## src/rtl/fetch_unit.sv

```systemverilog
// Instruction fetch stage: owns the PC, reads instruction memory combinationally and
// queues {inst, pc, misaligned} entries toward decode through a small FIFO.
package cotm32_pkg;
  localparam int XLEN       = 32;
  localparam int INST_WIDTH = 32;
endpackage

module fetch_unit
  import cotm32_pkg::*;
#(
  parameter logic [XLEN-1:0] RESET_VECTOR = 32'h0000_0000,
  parameter int              FIFO_DEPTH   = 2
) (
  input  logic                  i_clk,
  input  logic                  i_rst,
  output logic [XLEN-1:0]       o_imem_addr,
  input  logic [INST_WIDTH-1:0] i_imem_inst,
  input  logic                  i_redirect,
  input  logic [XLEN-1:0]       i_redirect_pc,
  output logic                  o_valid,
  input  logic                  i_ready,
  output logic [INST_WIDTH-1:0] o_inst,
  output logic [XLEN-1:0]       o_pc,
  output logic [XLEN-1:0]       o_pc_plus4,
  output logic                  o_misaligned
);

  localparam int PTR_W = $clog2(FIFO_DEPTH);
  localparam int CNT_W = PTR_W + 1;
  localparam logic [INST_WIDTH-1:0] NOP_INST = INST_WIDTH'(32'h0000_0013);

  typedef enum logic {FETCH = 1'b0, HALT = 1'b1} state_t;

  state_t           state_q, state_d;
  logic [XLEN-1:0]  fetch_pc_q, fetch_pc_d;
  logic [PTR_W-1:0] rd_ptr_q, rd_ptr_d;
  logic [PTR_W-1:0] wr_ptr_q, wr_ptr_d;
  logic [CNT_W-1:0] count_q, count_d;

  logic [INST_WIDTH-1:0] inst_mem [FIFO_DEPTH];
  logic [XLEN-1:0]       pc_mem   [FIFO_DEPTH];
  logic                  mis_mem  [FIFO_DEPTH];

  logic push;
  logic pop;
  logic pc_misaligned;

  assign pc_misaligned = (fetch_pc_q[1:0] != 2'b00);
  assign pop           = o_valid && i_ready;

  // FSM: state register
  always_ff @(posedge i_clk or posedge i_rst) begin
    if (i_rst) begin
      state_q <= FETCH;
    end else begin
      state_q <= state_d;
    end
  end

  // FSM: next state -- a misaligned fetch parks the unit until redirected
  always_comb begin
    state_d = state_q;
    if (i_redirect) begin
      state_d = FETCH;
    end else if (push && pc_misaligned) begin
      state_d = HALT;
    end
  end

  // FSM: outputs -- a full FIFO still accepts a push when decode pops the same cycle
  always_comb begin
    push = 1'b0;
    if (state_q == FETCH && !i_redirect &&
        (count_q < CNT_W'(FIFO_DEPTH) || pop)) begin
      push = 1'b1;
    end
  end

  always_comb begin
    fetch_pc_d = fetch_pc_q;
    rd_ptr_d   = rd_ptr_q;
    wr_ptr_d   = wr_ptr_q;
    count_d    = count_q;
    if (i_redirect) begin
      fetch_pc_d = i_redirect_pc;
      rd_ptr_d   = '0;
      wr_ptr_d   = '0;
      count_d    = '0;
    end else begin
      if (push) begin
        wr_ptr_d = wr_ptr_q + PTR_W'(1);
        if (!pc_misaligned) begin
          fetch_pc_d = fetch_pc_q + XLEN'(4);
        end
      end
      if (pop) begin
        rd_ptr_d = rd_ptr_q + PTR_W'(1);
      end
      count_d = count_q + CNT_W'(push) - CNT_W'(pop);
    end
  end

  always_ff @(posedge i_clk or posedge i_rst) begin
    if (i_rst) begin
      fetch_pc_q <= RESET_VECTOR;
      rd_ptr_q   <= '0;
      wr_ptr_q   <= '0;
      count_q    <= '0;
    end else begin
      fetch_pc_q <= fetch_pc_d;
      rd_ptr_q   <= rd_ptr_d;
      wr_ptr_q   <= wr_ptr_d;
      count_q    <= count_d;
    end
  end

  // Storage needs no reset: entries are only visible while count_q says they are live.
  always_ff @(posedge i_clk) begin
    if (push) begin
      inst_mem[wr_ptr_q] <= pc_misaligned ? NOP_INST : i_imem_inst;
      pc_mem[wr_ptr_q]   <= fetch_pc_q;
      mis_mem[wr_ptr_q]  <= pc_misaligned;
    end
  end

  assign o_imem_addr  = fetch_pc_q;
  assign o_valid      = (count_q != '0);
  assign o_inst       = o_valid ? inst_mem[rd_ptr_q] : '0;
  assign o_pc         = o_valid ? pc_mem[rd_ptr_q] : '0;
  assign o_pc_plus4   = o_valid ? (pc_mem[rd_ptr_q] + XLEN'(4)) : '0;
  assign o_misaligned = o_valid && mis_mem[rd_ptr_q];

endmodule

```

## config.mk

```make
export PLATFORM = ihp-sg13g2
export DESIGN_NAME = fetch_unit
export DESIGN_NICKNAME = d
export VERILOG_FILES = /design/src/rtl/fetch_unit.sv
export SDC_FILE = /design/constraint.sdc
export NUM_CORES = 1
export LEC_CHECK = 0
export BUFFER_PORTS_ARGS = -buffer_cell sg13g2_buf_2
export CAP_MARGIN = 20
export CORE_MARGIN = 25
export CORE_UTILIZATION = 56
export CTS_BUF_LIST = sg13g2_buf_8 sg13g2_buf_16
export DETAILED_ROUTE_END_ITERATION = 16
export PLACE_DENSITY_LB_ADDON = 0.25
export SYNTH_ARGS = -nofsm -noshare
export SYNTH_HDL_FRONTEND = slang
export SYNTH_SLANG_ARGS = --single-unit
```

## constraint.sdc

```tcl
create_clock -name i_clk -period 2.3 [get_ports i_clk]
set_clock_uncertainty 0.15 [all_clocks]
set_input_delay 0.46 -clock i_clk [delete_from_list [all_inputs] [get_ports i_clk]]
set_output_delay 0.46 -clock i_clk [all_outputs]
set_load 0.05 [all_outputs]
```

# --- After elaboration in Yosys (flattened, before gate mapping) ---
# Memory sizes are Yosys's and may differ from the RTL's.
# Cells that the tools add are included.
op_classes:
  bitwise_logic: 1
  n_addsub: 6
  n_eq_ne: 1
  reduce_logical: 13
  muxes: 17
  n_lt_le_gt_ge: 1
ops:
  columns: ["cell", "count"]
  rows:
  - ["32-bit 2-to-1 mux", 7]
  - ["32-bit by 3-bit adder with 32-bit output, second input constant", 2]
  - ["2-bit nonzero test", 5]
  - ["1-bit 2-to-1 mux", 9]
  - ["1-bit logical AND", 5]
  - ["1-bit adder, second input constant", 2]
  - ["2-bit by 1-bit adder with 2-bit output", 1]
  - ["2-bit less-than comparator, second input constant", 1]
  - ["2-bit 2-to-1 mux", 1]
  - ["2-bit != test, second input constant", 1]
  - ["2-bit AND reduction", 1]
  - ["2-bit by 1-bit subtractor with 2-bit output", 1]
  - ["1-bit zero test", 1]
  - ["1-bit logical OR", 1]
  - ["1-bit inverter", 1]
totals:
  ram_bits: 130
  out_inout_bits: 130
  reg_bits: 37
  mem_count: 3
  inputBits: 68
memory_table:
  columns: ["name", "words", "width", "read_ports", "rd_clocked_by_memory_dff", "wr", "line", "rtl"]
  rows:
  - ["inst_mem", 2, 32, 1, 0, 1, "40", "logic [INST_WIDTH-1:0] inst_mem [FIFO_DEPTH];"]
  - ["pc_mem", 2, 32, 1, 0, 1, "41", "logic [XLEN-1:0] pc_mem [FIFO_DEPTH];"]
  - ["mis_mem", 2, 1, 1, 0, 1, "42", "logic mis_mem [FIFO_DEPTH];"]

# --- Longest topological paths before layout ---
# Gate-level depths: netlist (run 1).
logic_depth:
  ltp_word: 8
  mapped_depth: 10
  depth_no_buf: 6

# --- Worst setup path after synthesis (run 1) ---
# OpenSTA, ideal clock, no wires.
synth_path:
  path_type: "register to output"
  start: "register rd_ptr_q"
  end: "output o_pc_plus4[0]"
  path_slack_ns: 0.082
  n_path_buf: 8
  required_time_ns: 1.690
  arrival_ns: 1.608
  stages_incl_launch_ff: 11
  path_cell_list: "dfrbpq_1 buf_16 buf_16 buf_16 buf_2 buf_2 buf_2 buf_2 nand2_1 a21oi_1 buf_1"
synth_between:
  elab_chain_cells: 3
synth_rtl:
  columns: ["item", "line", "rtl"]
  rows:
  - ["start, declared", "36", "logic [PTR_W-1:0] rd_ptr_q, rd_ptr_d;"]
  - ["start signal, assigned", "111", "rd_ptr_q <= rd_ptr_d;"]
  - ["memory 2 x 32 bit", null, null]
  - ["32-bit by 3-bit adder with 32-bit output", "130", "assign o_pc_plus4 = o_valid ? (pc_mem[rd_ptr_q] + XLEN'(4)) : '0;"]
  - ["32-bit 2-to-1 mux", "130", null]
  - ["end, declared", "24", "output logic [XLEN-1:0] o_pc_plus4,"]
# Every way passes these cells.

# --- Worst setup path in the final report (run 1) ---
layout_path:
  start: "register rd_ptr_q"
  end: "output o_pc_plus4[30]"
# Same word-level chain as after synthesis.

==> results of run 1 <==
worst min path at each step:
stage,startpoint,end,slack [ns],depth (start not counted)
after CTS,i_redirect_pc[8],o_imem_addr[8],0.08,3
after global placement,inst_mem[0][27],inst_mem[0][27],0.12,2
after global routing,i_redirect_pc[28],o_imem_addr[28],0.08,3
final,i_redirect_pc[4],o_imem_addr[4],0.1,3
after detailed placement,inst_mem[1][28],inst_mem[1][28],0.13,2
after floorplan,pc_mem[0][31],pc_mem[0][31],0.11,2
registers in the layout, summed over array words and instances (netlist names):
register and count:
o_imem_addr 32, state_q 1, count_q 2, pc_mem 64
rd_ptr_q 1, mis_mem 2, inst_mem 64, wr_ptr_q 1
final cells by class:
cell class              instances  area (sq um)
clock buffers                  49          1500
clock inverters                 7          38.1
fillers                      1252          7250
inverters                      18          99.8
multi-input cells             769          7800
flip-flops and latches        167          8180
tie cells                     130           943
repair buffers                365          3570
kinds of logic after synthesis:
kind of cell              Yosys count  share of synthesized area
xor gates and xnor gates           24                     0.0207
DFF                               167                      0.485
buffers and inverters             111                     0.0587
and+or+nand+nor                   465                      0.236
muxes                              81                     0.0873
other                               1                   0.000430
AOI/OAI and AO/OA                 199                      0.112
metrics by stage:
| step | worst slack, ns | instance area (sq um) | hold slack [ns] |
|---|---|---|---|
| 2_1_floorplan | 0.0817 | 17800 | 0.110 |
| 5_1_grt | -0.285 | 22100 | 0.0784 |
| 3_3_place_gp | 0.130 | 19600 | 0.122 |
| 4_1_cts | -0.117 | 21700 | 0.0781 |
| 3_5_place_dp | 0.0716 | 19600 | 0.126 |
| 6_report | -0.185 | 22100 | 0.0987 |
routing by layer:
layer | up-vias | routed length [microns] | track usage | share of wire
Metal5 | - | 15 | 0 | 0.00037
Metal4 | 4 | 2010 | 0.00267 | 0.049
Metal3 | 292 | 18400 | 0.167 | 0.45
Metal2 | 3913 | 20300 | 0.244 | 0.50
Metal1 | 4476 | - | - | -
layout by cell type (no fill, tap or decap), types with 57 or more instances in the layout:
| cell | instances |
|---|---|
| nand2_1 | 198 |
| buf_2 | 195 |
| dfrbpq_1 | 166 |
| tiehi | 130 |
| buf_1 | 128 |
| o21ai_1 | 111 |
| mux2_1 | 79 |
| buf_8 | 62 |
| a21oi_1 | 57 |
| nor2_1 | 57 |
worst register-to-register path: stages (launching register included):
cell,delay (ns)
dfrbpq_1,0.22
or2_1,0.21
nor4_1,0.16
buf_2,0.17
buf_1,0.22
nand3_1,0.21
or3_1,0.19
nand3_1,0.04
power groups by stage:
stage / combinational [uW] / clock [uW] / sequential (uW)
finish: 2550 / 3020 / 5400
global route: 2740 / 3180 / 5460
CTS: 2430 / 3040 / 5390
detailed placement: 2290 / 0 / 5410
global placement: 2240 / 0 / 5400
floorplan: 1660 / 0 / 5320
cell usage after synthesis (2+ instances only):
library cell	n
nand3b_1	5
nand4_1	23
nand3_1	27
buf_8	2
nor4_1	10
and2_1	31
a21oi_1	64
xor2_1	9
or4_1	4
and4_1	7
o21ai_1	111
buf_2	23
nor2_1	58
a221oi_1	9
a22oi_1	9
nor3_1	11
a21o_1	6
xnor2_1	15
mux2_1	80
nor4_2	2
nand2b_1	49
or2_1	2
inv_1	18
buf_16	3
or3_1	2
buf_4	4
buf_1	61
nor2b_1	21
nand2_1	199
dfrbpq_1	167
and3_1	12
timing repair:
item	4_1_cts	5_1_grt
setup endpoints to repair	50	54
cloned	0	0
pin swaps	20	24
resized for setup	74	40
endpoints found under the hold margin	0	0
setup buffers	27	28
==> flow_summary_export.csv, run 1 <==
group,metric,value,unit
worst_hold_path,hp-class,"in2reg",
grt,grt_start_max_net_pins,17,
floorplan,io_pins,198,
clocking,cts.sinks,167,
cells_and_area,utilization,0.753,
clocking,cts_buffers,49,
sta,postLayoutSetupSlackWorst,-0.185,ns
sta,finalHoldViolCount,0,
setup_path,cp_common_cell,"buf_8",
floorplan,dieArea,50000,sq um
synth,synth_largest_type_area_fraction,0.485,
grt,overflow,0,
floorplan,n_tap_cell,0,
synth,synth_area,16900,sq um
place,finalWeightedCongestion,0.543,
clocking,root_buffer,"buf_8",
floorplan,die_h,224,microns
grt,grt_pass1_vias,8656,
route,vias,8685,
synth,synth_seq_cells,167,
outcome,violations,"max-fanout violations, negative setup slack",
setup_path,cp_max_fo,6,
setup_path,reg2reg_to,"o_imem_addr[17]",
synth,synth.largest_area_cell,"dfrbpq_1",
sta,drv_fanout,1,
cells_and_area,final_cells,1505,
sta,period_minus_slack,2.48,ns
setup_path,crit_chain,"buf_8 -> buf_8 -> nand2b_2 -> o21ai_1 -> nand4_1 -> buf_2 -> or4_1 -> a221oi_1 -> buf_4",
floorplan,dieWidth,224,microns
sta,fmax,402,MHz
synth,ys.flop_type,"dfrbpq_1",
pwr,p_sw_frac,0.265,
setup_path,crit_required,1.69,ns
clocking,cts_buffer_depth,3,
pwr,p_leak,0.627,uW
pwr,pwr_density_cell,496,nW/um^2
pwr,combPwrFrac,0.232,
place,io_buffer_count,197,
route,routed_wl,40.6,mm
setup_path,critPathKind,"reg2out",
route,postRouteAntennaNets,0,
cells_and_area,final_nets,1568,
grt,grt_pass1_wl,59.4,mm
sta,rsz0062_at_grt,"true",
setup_path,rrSetupSlack,0.61,ns
clocking,cts_tree,"built",
pwr,seq_power_share,0.492,
setup_path,rr_startpoint,"o_imem_addr[0]",
route,remaining_drc_errors,0,
floorplan,start_util,0.574,
route,first_iter_violations,488,
clocking,path_clk_slew,0.03,ns
synth,postSynthAreaPerCell,16.1,sq um
cells_and_area,drive_above_1_share,0.210,
route,avgRoutedWirePerCell,27.0,microns
setup_path,critPathLaunchType,"flop",
pwr,vdd_drop_max,0.00761,V
pwr,switching_power,2910,uW
job,maxCapViolCount,0,
setup_path,crit_start,"rd_ptr_q",
place,dp_cells,1398,
synth,synth.area.top_cells,"dfrbpq_1 49%, mux2_1 8.6%, nand2_1 8.6%",
synth,ys_warn_count,1,
sta,setup_viol_count_final,22,
clocking,holdBufCountCts,0,
outcome,status,"finished with violations",
setup_path,reg2reg_depth,7,
synth,syn_inst,1048,
pwr,power,11000,uW
grt,antenna_found_initial,0,
setup_path,worstPathBufferInverterCount,4,
pwr,power_frac_clock,0.276,
clocking,h-tree-depth,5,
route,first_pass_iters,5,
floorplan,rows,45,
sta,slew-limit-headroom,0.828,
setup_path,cpLargestDelayFamily,"buffers and inverters",
pwr,internal_power,8060,uW
sta,worstMarginPinSlew,0.432,ns
sta,tns,-2.23,ns
cells_and_area,antenna_cells,0,
place,dp_hpwl,30.8,mm
sta,min_period_over_period,1.08,
route,vias_per_cell,5.77,
synth,ys_seq_area_frac,0.485,
setup_path,cp_slowest_cell,"dfrbpq_2",
setup_path,crit_path_end_kind,"output port",
setup_path,critPathCapture,"o_pc_plus4[30]",
setup_path,cpPeakStageDelay,0.22,ns
grt,grt_use_total,0.102,
setup_path,worstPathArrival,1.87,ns
synth,synth_cell_types,35,
floorplan,core-area,29400,sq um
cells_and_area,area_delta_synth_final,31.3,%
sta,report.final.slew_viol_count,0,
setup_path,crit_cells,9,
clocking,clk_latency,0.37,ns
Note: power is estimated with default switching activity, not from simulation.
==> inputs of run 2 (changes only) <==
--- a/config.mk
+++ b/config.mk
@@ -7,11 +7,14 @@
 export LEC_CHECK = 0
 export BUFFER_PORTS_ARGS = -buffer_cell sg13g2_buf_2
 export CAP_MARGIN = 20
+export CORE_ASPECT_RATIO = 0.6
 export CORE_MARGIN = 25
 export CORE_UTILIZATION = 56
 export CTS_BUF_LIST = sg13g2_buf_8 sg13g2_buf_16
 export DETAILED_ROUTE_END_ITERATION = 16
+export GPL_ROUTABILITY_DRIVEN = 1
 export PLACE_DENSITY_LB_ADDON = 0.25
+export RECOVER_POWER = 100
 export SYNTH_ARGS = -nofsm -noshare
 export SYNTH_HDL_FRONTEND = slang
 export SYNTH_SLANG_ARGS = --single-unit
==> run 2 against run 1 <==
The run still ends with max-fanout violations, negative setup slack unresolved. Final area decreased by 0.37%. Die area increased by 1.1%. Routed wire length increased by 2.3%. First-iteration DRC count increased by 6.1%. Clock-buffer cell count unchanged. Flip-flop and latch count unchanged. Sequential share of layout area increased by 0.14 points. Hold slack improved by 0.0076 ns. Largest cell class unchanged.
==> flow_summary_export.csv, run 2 (synthesis gave the netlist of run 1 again) <==
group,metric,value,unit
outcome,status,"finished with violations",
outcome,violations,"max-fanout violations, negative setup slack",
route,first_pass_iters,4,
cells_and_area,mostFrequentLayoutCell,"nand2_1",
setup_path,crit_required,1.69,ns
sta,slew-limit-headroom,0.829,
clocking,h-tree-depth,5,
cells_and_area,multi_input_area,7810,sq um
setup_path,rrSetupSlack,0.52,ns
sta,holdWs,0.106,ns
clocking,cts.sinks,167,
cells_and_area,layout_common_cells,"197 x nand2_1, 166 x dfrbpq_1, 154 x buf_1",
place,finalWeightedCongestion,0.546,
floorplan,dieArea,50500,sq um
floorplan,rows,35,
floorplan,io_pins,198,
clocking,cts_tree,"built",
route,postRouteAntennaNets,0,
grt,antenna_found_initial,0,
setup_path,rr_startpoint,"o_imem_addr[0]",
setup_path,crit_path_end_kind,"output port",
route,first_iter_violations,518,
pwr,p_leak,0.634,uW
cells_and_area,area_delta_synth_final,30.8,%
sta,setup_viol_count_final,18,
sta,period_minus_slack,2.49,ns
grt,grt_use_total,0.105,
cells_and_area,layout.area.seq,8180,sq um
grt,grt_pass1_vias,8613,
place,dp_hpwl,32.8,mm
sta,finalHoldViolCount,0,
clocking,clk_latency,0.37,ns
worst_hold_path,whs_endpoint,"o_imem_addr[11]",
worst_hold_path,hp-class,"in2reg",
floorplan,core-area,29500,sq um
grt,grt_start_max_net_pins,17,
route,vias_per_cell,5.74,
route,routed_wl,41.6,mm
setup_path,critPathLaunchType,"flop",
clocking,path_clk_slew,0.03,ns
clocking,cts_buffer_depth,3,
setup_path,cp_max_fo,8,
place,io_buffer_count,197,
sta,drv_fanout,1,
sta,rsz0062_at_grt,"true",
cells_and_area,antenna_cells,0,
job,maxCapViolCount,0,
setup_path,reg2reg_depth,5,
pwr,pwr_density_cell,498,nW/um^2
sta,report.final.slew_viol_count,0,
grt,overflow,0,
pwr,vdd_drop_max,0.00938,V
route,avgRoutedWirePerCell,27.9,microns
clocking,root_buffer,"buf_8",
sta,min_period_over_period,1.08,
sta,worstMarginPinSlew,0.428,ns
setup_path,worstPathArrival,1.88,ns
sta,fmax,402,MHz
floorplan,n_tap_cell,0,
route,remaining_drc_errors,0,
cells_and_area,final_nets,1552,
floorplan,die_h,184,microns
worst_hold_path,hold_depth,3,
cells_and_area,drive_above_1_share,0.184,
grt,grt_pass1_wl,62.0,mm
floorplan,start_util,0.571,
route,vias,8540,
sta,postLayoutSetupSlackWorst,-0.190,ns
clocking,cts_buffers,49,
setup_path,reg2reg_to,"o_imem_addr[31]",
floorplan,dieWidth,274,microns
cells_and_area,fillers,1301,
setup_path,critPathKind,"reg2out",
place,place_ws,0.0908,ns
worst_hold_path,hp-start,"i_redirect_pc[11]",
[run 2: area by class of cell]
| type | count | share of cell area |
|---|---|---|
| Clock buffer | 49 | 0.0682 |
| Clock inverter | 7 | 0.00173 |
| Inverter | 18 | 0.00444 |
| Multi-Input combinational cell | 769 | 0.354 |
| Sequential cell | 167 | 0.371 |
| Tie cell | 130 | 0.0428 |
| Timing Repair Buffer | 349 | 0.158 |
[run 2: worst max-delay path by stage]
stage | start | endpoint | slack (ns) | cells past startpoint
5_1_grt | rd_ptr_q | o_pc_plus4[31] | -0.27 | 9
2_1_floorplan | rd_ptr_q | o_pc_plus4[0] | 0.08 | 10
4_1_cts | rd_ptr_q | o_pc_plus4[25] | -0.13 | 10
3_5_place_dp | rd_ptr_q | o_pc_plus4[26] | 0.09 | 9
6_report | rd_ptr_q | o_pc_plus4[25] | -0.19 | 8
3_3_place_gp | rd_ptr_q | o_pc_plus4[25] | 0.17 | 9
[run 2: per-layer routing]
metal | GRT usage | part of all wire | vias to the layer above | routed length (microns)
Metal1 | - | - | 4444 | -
Metal2 | 0.248 | 0.51 | 3878 | 21100
Metal3 | 0.178 | 0.47 | 216 | 19400
Metal4 | 0.000259 | 0.026 | 2 | 1090
Metal5 | 0 | 0.000096 | - | 4
[run 2: critical path, stage by stage (launching register included)]
cell      delay (ns)
dfrbpq_2        0.24
buf_8           0.11
nand3b_1        0.18
a22oi_1         0.17
nand3_1         0.15
buf_8           0.13
or4_1           0.16
a221oi_1        0.20
buf_4           0.20
[run 2: per-stage QoR]
step / TNS (ns) / total power, uW / cells / utilization / cell area, sq um
2_1_floorplan: 0 / 6980 / 1177 / - / 17800
3_3_place_gp: 0 / 7660 / 1405 / 0.665 / 19700
3_5_place_dp: 0 / 7730 / 1405 / 0.665 / 19700
4_1_cts: -1.24 / 10800 / 1466 / 0.728 / 21500
5_1_grt: -4.82 / 11400 / 1489 / 0.747 / 22100
6_report: -2.05 / 11000 / 1489 / 0.747 / 22100
[run 2: report_power, final]
part           internal (uW)  total [uW]  switching (uW)
Combinational           1010        2510            1500
Clock                   2070        3060             990
Sequential              4960        5410             456
Total                   8040       11000            2950
[run 2: timing repair]
action                                  4_1_cts  5_1_grt
setup buffers                                 6       23
gates resized for setup                      57       69
hold buffers                                  0        0
pin swaps                                     9       18
endpoints found under the setup margin       46       43
==> inputs of run 3 (changes only) <==
--- a/config.mk
+++ b/config.mk
@@ -5,9 +5,8 @@
 export SDC_FILE = /design/constraint.sdc
 export NUM_CORES = 1
 export LEC_CHECK = 0
-export BUFFER_PORTS_ARGS = -buffer_cell sg13g2_buf_2
+export BUFFER_PORTS_ARGS = -buffer_cell sg13g2_buf_4
 export CAP_MARGIN = 20
-export CORE_ASPECT_RATIO = 0.6
 export CORE_MARGIN = 25
 export CORE_UTILIZATION = 56
 export CTS_BUF_LIST = sg13g2_buf_8 sg13g2_buf_16
@@ -15,6 +14,7 @@
 export GPL_ROUTABILITY_DRIVEN = 1
 export PLACE_DENSITY_LB_ADDON = 0.25
 export RECOVER_POWER = 100
+export SKIP_LAST_GASP = 1
 export SYNTH_ARGS = -nofsm -noshare
 export SYNTH_HDL_FRONTEND = slang
 export SYNTH_SLANG_ARGS = --single-unit
==> run 3 against run 2 <==
The flow still finishes with violations (max-fanout violations, negative setup slack). Sequential share of layout area fell by 0.37 points. Flip-flop and latch count is the same. Clock-buffer cell count did not move. Register-to-register slack barely moved. Largest power group unchanged. Routed wire length decreased by 1.9%. Via count grew 2.7%. Combinational power hardly changed. First-iteration DRC count is 14% lower. Final area is 1.0% higher. Critical endpoint is now o_pc_plus4[31]. Global-route usage about the same.
==> flow_summary_export.csv, run 3 (synthesis gave the netlist of run 1 again) <==
group,metric,value,unit
outcome,status,"finished with violations",
outcome,violations,"max-fanout violations, negative setup slack",
sta,period_minus_slack,2.47,ns
clocking,holdBufCountCts,0,
floorplan,n_tap_cell,0,
cells_and_area,final_nets,1566,
route,remaining_drc_errors,0,
sta,fmax,405,MHz
sta,drv_fanout,1,
cells_and_area,fin_area,22300,sq um
grt,busiest_layer,"Metal2",
sta,worstMarginPinSlew,0.445,ns
setup_path,crit_chain,"buf_8 -> buf_8 -> nand3b_1 -> a22oi_1 -> nand3_1 -> buf_2 -> nor4_2 -> mux2_1 -> buf_4",
clocking,cts_buffers,49,
place,dp_hpwl,31.1,mm
clocking,root_buffer,"buf_8",
grt,overflow,0,
grt,grt_use_total,0.105,
clocking,cts.sinks,167,
grt,antenna_found_initial,0,
route,vias_per_cell,5.84,
setup_path,critPathLaunchType,"flop",
sta,slew-limit-headroom,0.823,
clocking,cts_buffer_depth,3,
sta,rsz0062_at_grt,"true",
job,maxCapViolCount,0,
grt,grt_pass1_wl,61.0,mm
grt,use_metal4,0,
route,avgRoutedWirePerCell,27.1,microns
cells_and_area,drive_above_1_share,0.151,
setup_path,cp_common_cell,"buf_8",
route,postRouteAntennaNets,0,
grt,use_metal3,0.169,
floorplan,io_pins,198,
grt,grt_pass1_vias,8548,
place,finalWeightedCongestion,0.541,
sta,finalHoldViolCount,0,
setup_path,cpPeakStageDelay,0.22,ns
floorplan,start_util,0.574,
floorplan,dieArea,50000,sq um
grt,grt_start_max_net_pins,17,
setup_path,crit_required,1.69,ns
pwr,vdd_drop_max,0.0163,V
sta,min_period_over_period,1.07,
route,routed_wl,40.8,mm
sta,tns,-2.19,ns
floorplan,dieWidth,224,microns
grt,grt_use_metal2,0.259,
place,place_area,20700,sq um
setup_path,worstPathArrival,1.86,ns
route,first_pass_iters,7,
floorplan,rows,45,
pwr,p_leak,0.604,uW
pwr,pwr_density_cell,492,nW/um^2
floorplan,core-area,29400,sq um
cells_and_area,area_delta_synth_final,32.1,%
clocking,clk_latency,0.37,ns
cells_and_area,layout_common_cells,"208 x buf_1, 197 x nand2_1, 166 x dfrbpq_1",
setup_path,crit_path_end_kind,"output port",
setup_path,worstPathBufferInverterCount,4,
sta,setup_viol_count_final,23,
route,first_iter_violations,445,
cells_and_area,antenna_cells,0,
setup_path,cp_max_fo,8,
clocking,h-tree-depth,5,
floorplan,die_h,224,microns
cells_and_area,fillers,1316,
setup_path,cp_slowest_cell,"nor4_2",
setup_path,cpLargestDelayFamily,"simple AND/OR/NAND/NOR gates",
place,io_buffer_count,197,
sta,report.final.slew_viol_count,0,
sta,postLayoutSetupSlackWorst,-0.167,ns
cells_and_area,mostFrequentLayoutCell,"buf_1",
setup_path,critPathKind,"reg2out",
worst_hold_path,hp-class,"in2reg",
clocking,cts_tree,"built",
route,vias,8772,
clocking,path_clk_slew,0.03,ns
run 3: changes by cell type in the layout (fill, tap and decap cells not counted), moves of 2 or more:
cell / change
nor2_2: +4
buf_16: -2
nor2_1: -4
nor4_2: -2
buf_1: +54
buf_4: +82
a21oi_1: +5
a21oi_2: -5
buf_2: -111
buf_8: -10
nor4_1: +2
run 3: layout make-up:
cell class	instances	area, sq um	share of cell area
repair buffers	363	3740	0.168
tie cells	130	943	0.0424
multi-input cells	769	7770	0.349
inverters	18	98.0	0.00440
clock inverters	7	38.1	0.00171
clock buffers	49	1500	0.0675
flip-flops and latches	167	8180	0.367
run 3: where the power goes:
group / internal, uW / switching [uW]
sequential: 4960 / 437
clock: 2070 / 958
combinational: 1020 / 1510
run 3: final timing paths:
kind / start / end / slack [ns] / cells past startpoint
max in group asynchronous: i_rst / wr_ptr_q / 1.03 / 4
worst min register to register: inst_mem[0][8] / inst_mem[0][8] / 0.13 / 2
worst max-delay path: rd_ptr_q / o_pc_plus4[31] / -0.17 / 9
worst max register to register: count_q[1] / inst_mem[0][12] / 0.53 / 8
worst min-delay path: i_redirect_pc[4] / o_imem_addr[4] / 0.10 / 3
min in group asynchronous: i_rst / o_imem_addr[4] / 0.45 / 2
run 3: stage by stage:
step	hold slack, ns	util	setup slack, ns	std cells	power [uW]
after floorplan	0.110	-	0.0817	1177	6980
final	0.102	0.758	-0.167	1503	11000
after detailed placement	0.127	0.703	0.137	1397	7890
after global placement	0.121	0.703	0.180	1397	7810
after CTS	0.0672	0.772	-0.0969	1488	11000
after global routing	0.0657	0.758	-0.274	1503	11400
run 3: routing by layer:
metal | part of all wire | wire, microns
Metal5 | 0.00059 | 24
Metal4 | 0.039 | 1610
Metal3 | 0.45 | 18400
Metal2 | 0.51 | 20800
run 3: timing repair:
item / CTS / global route
endpoints found under the setup margin: 36 / 39
setup buffers: 35 / 18
pin swaps: 18 / 13
gates resized for setup: 44 / 22
run 3: worst min-delay path, stage by stage:
cell and delay [ns]:
buf_4 0.06, nand2_1 0.03, o21ai_1 0.04
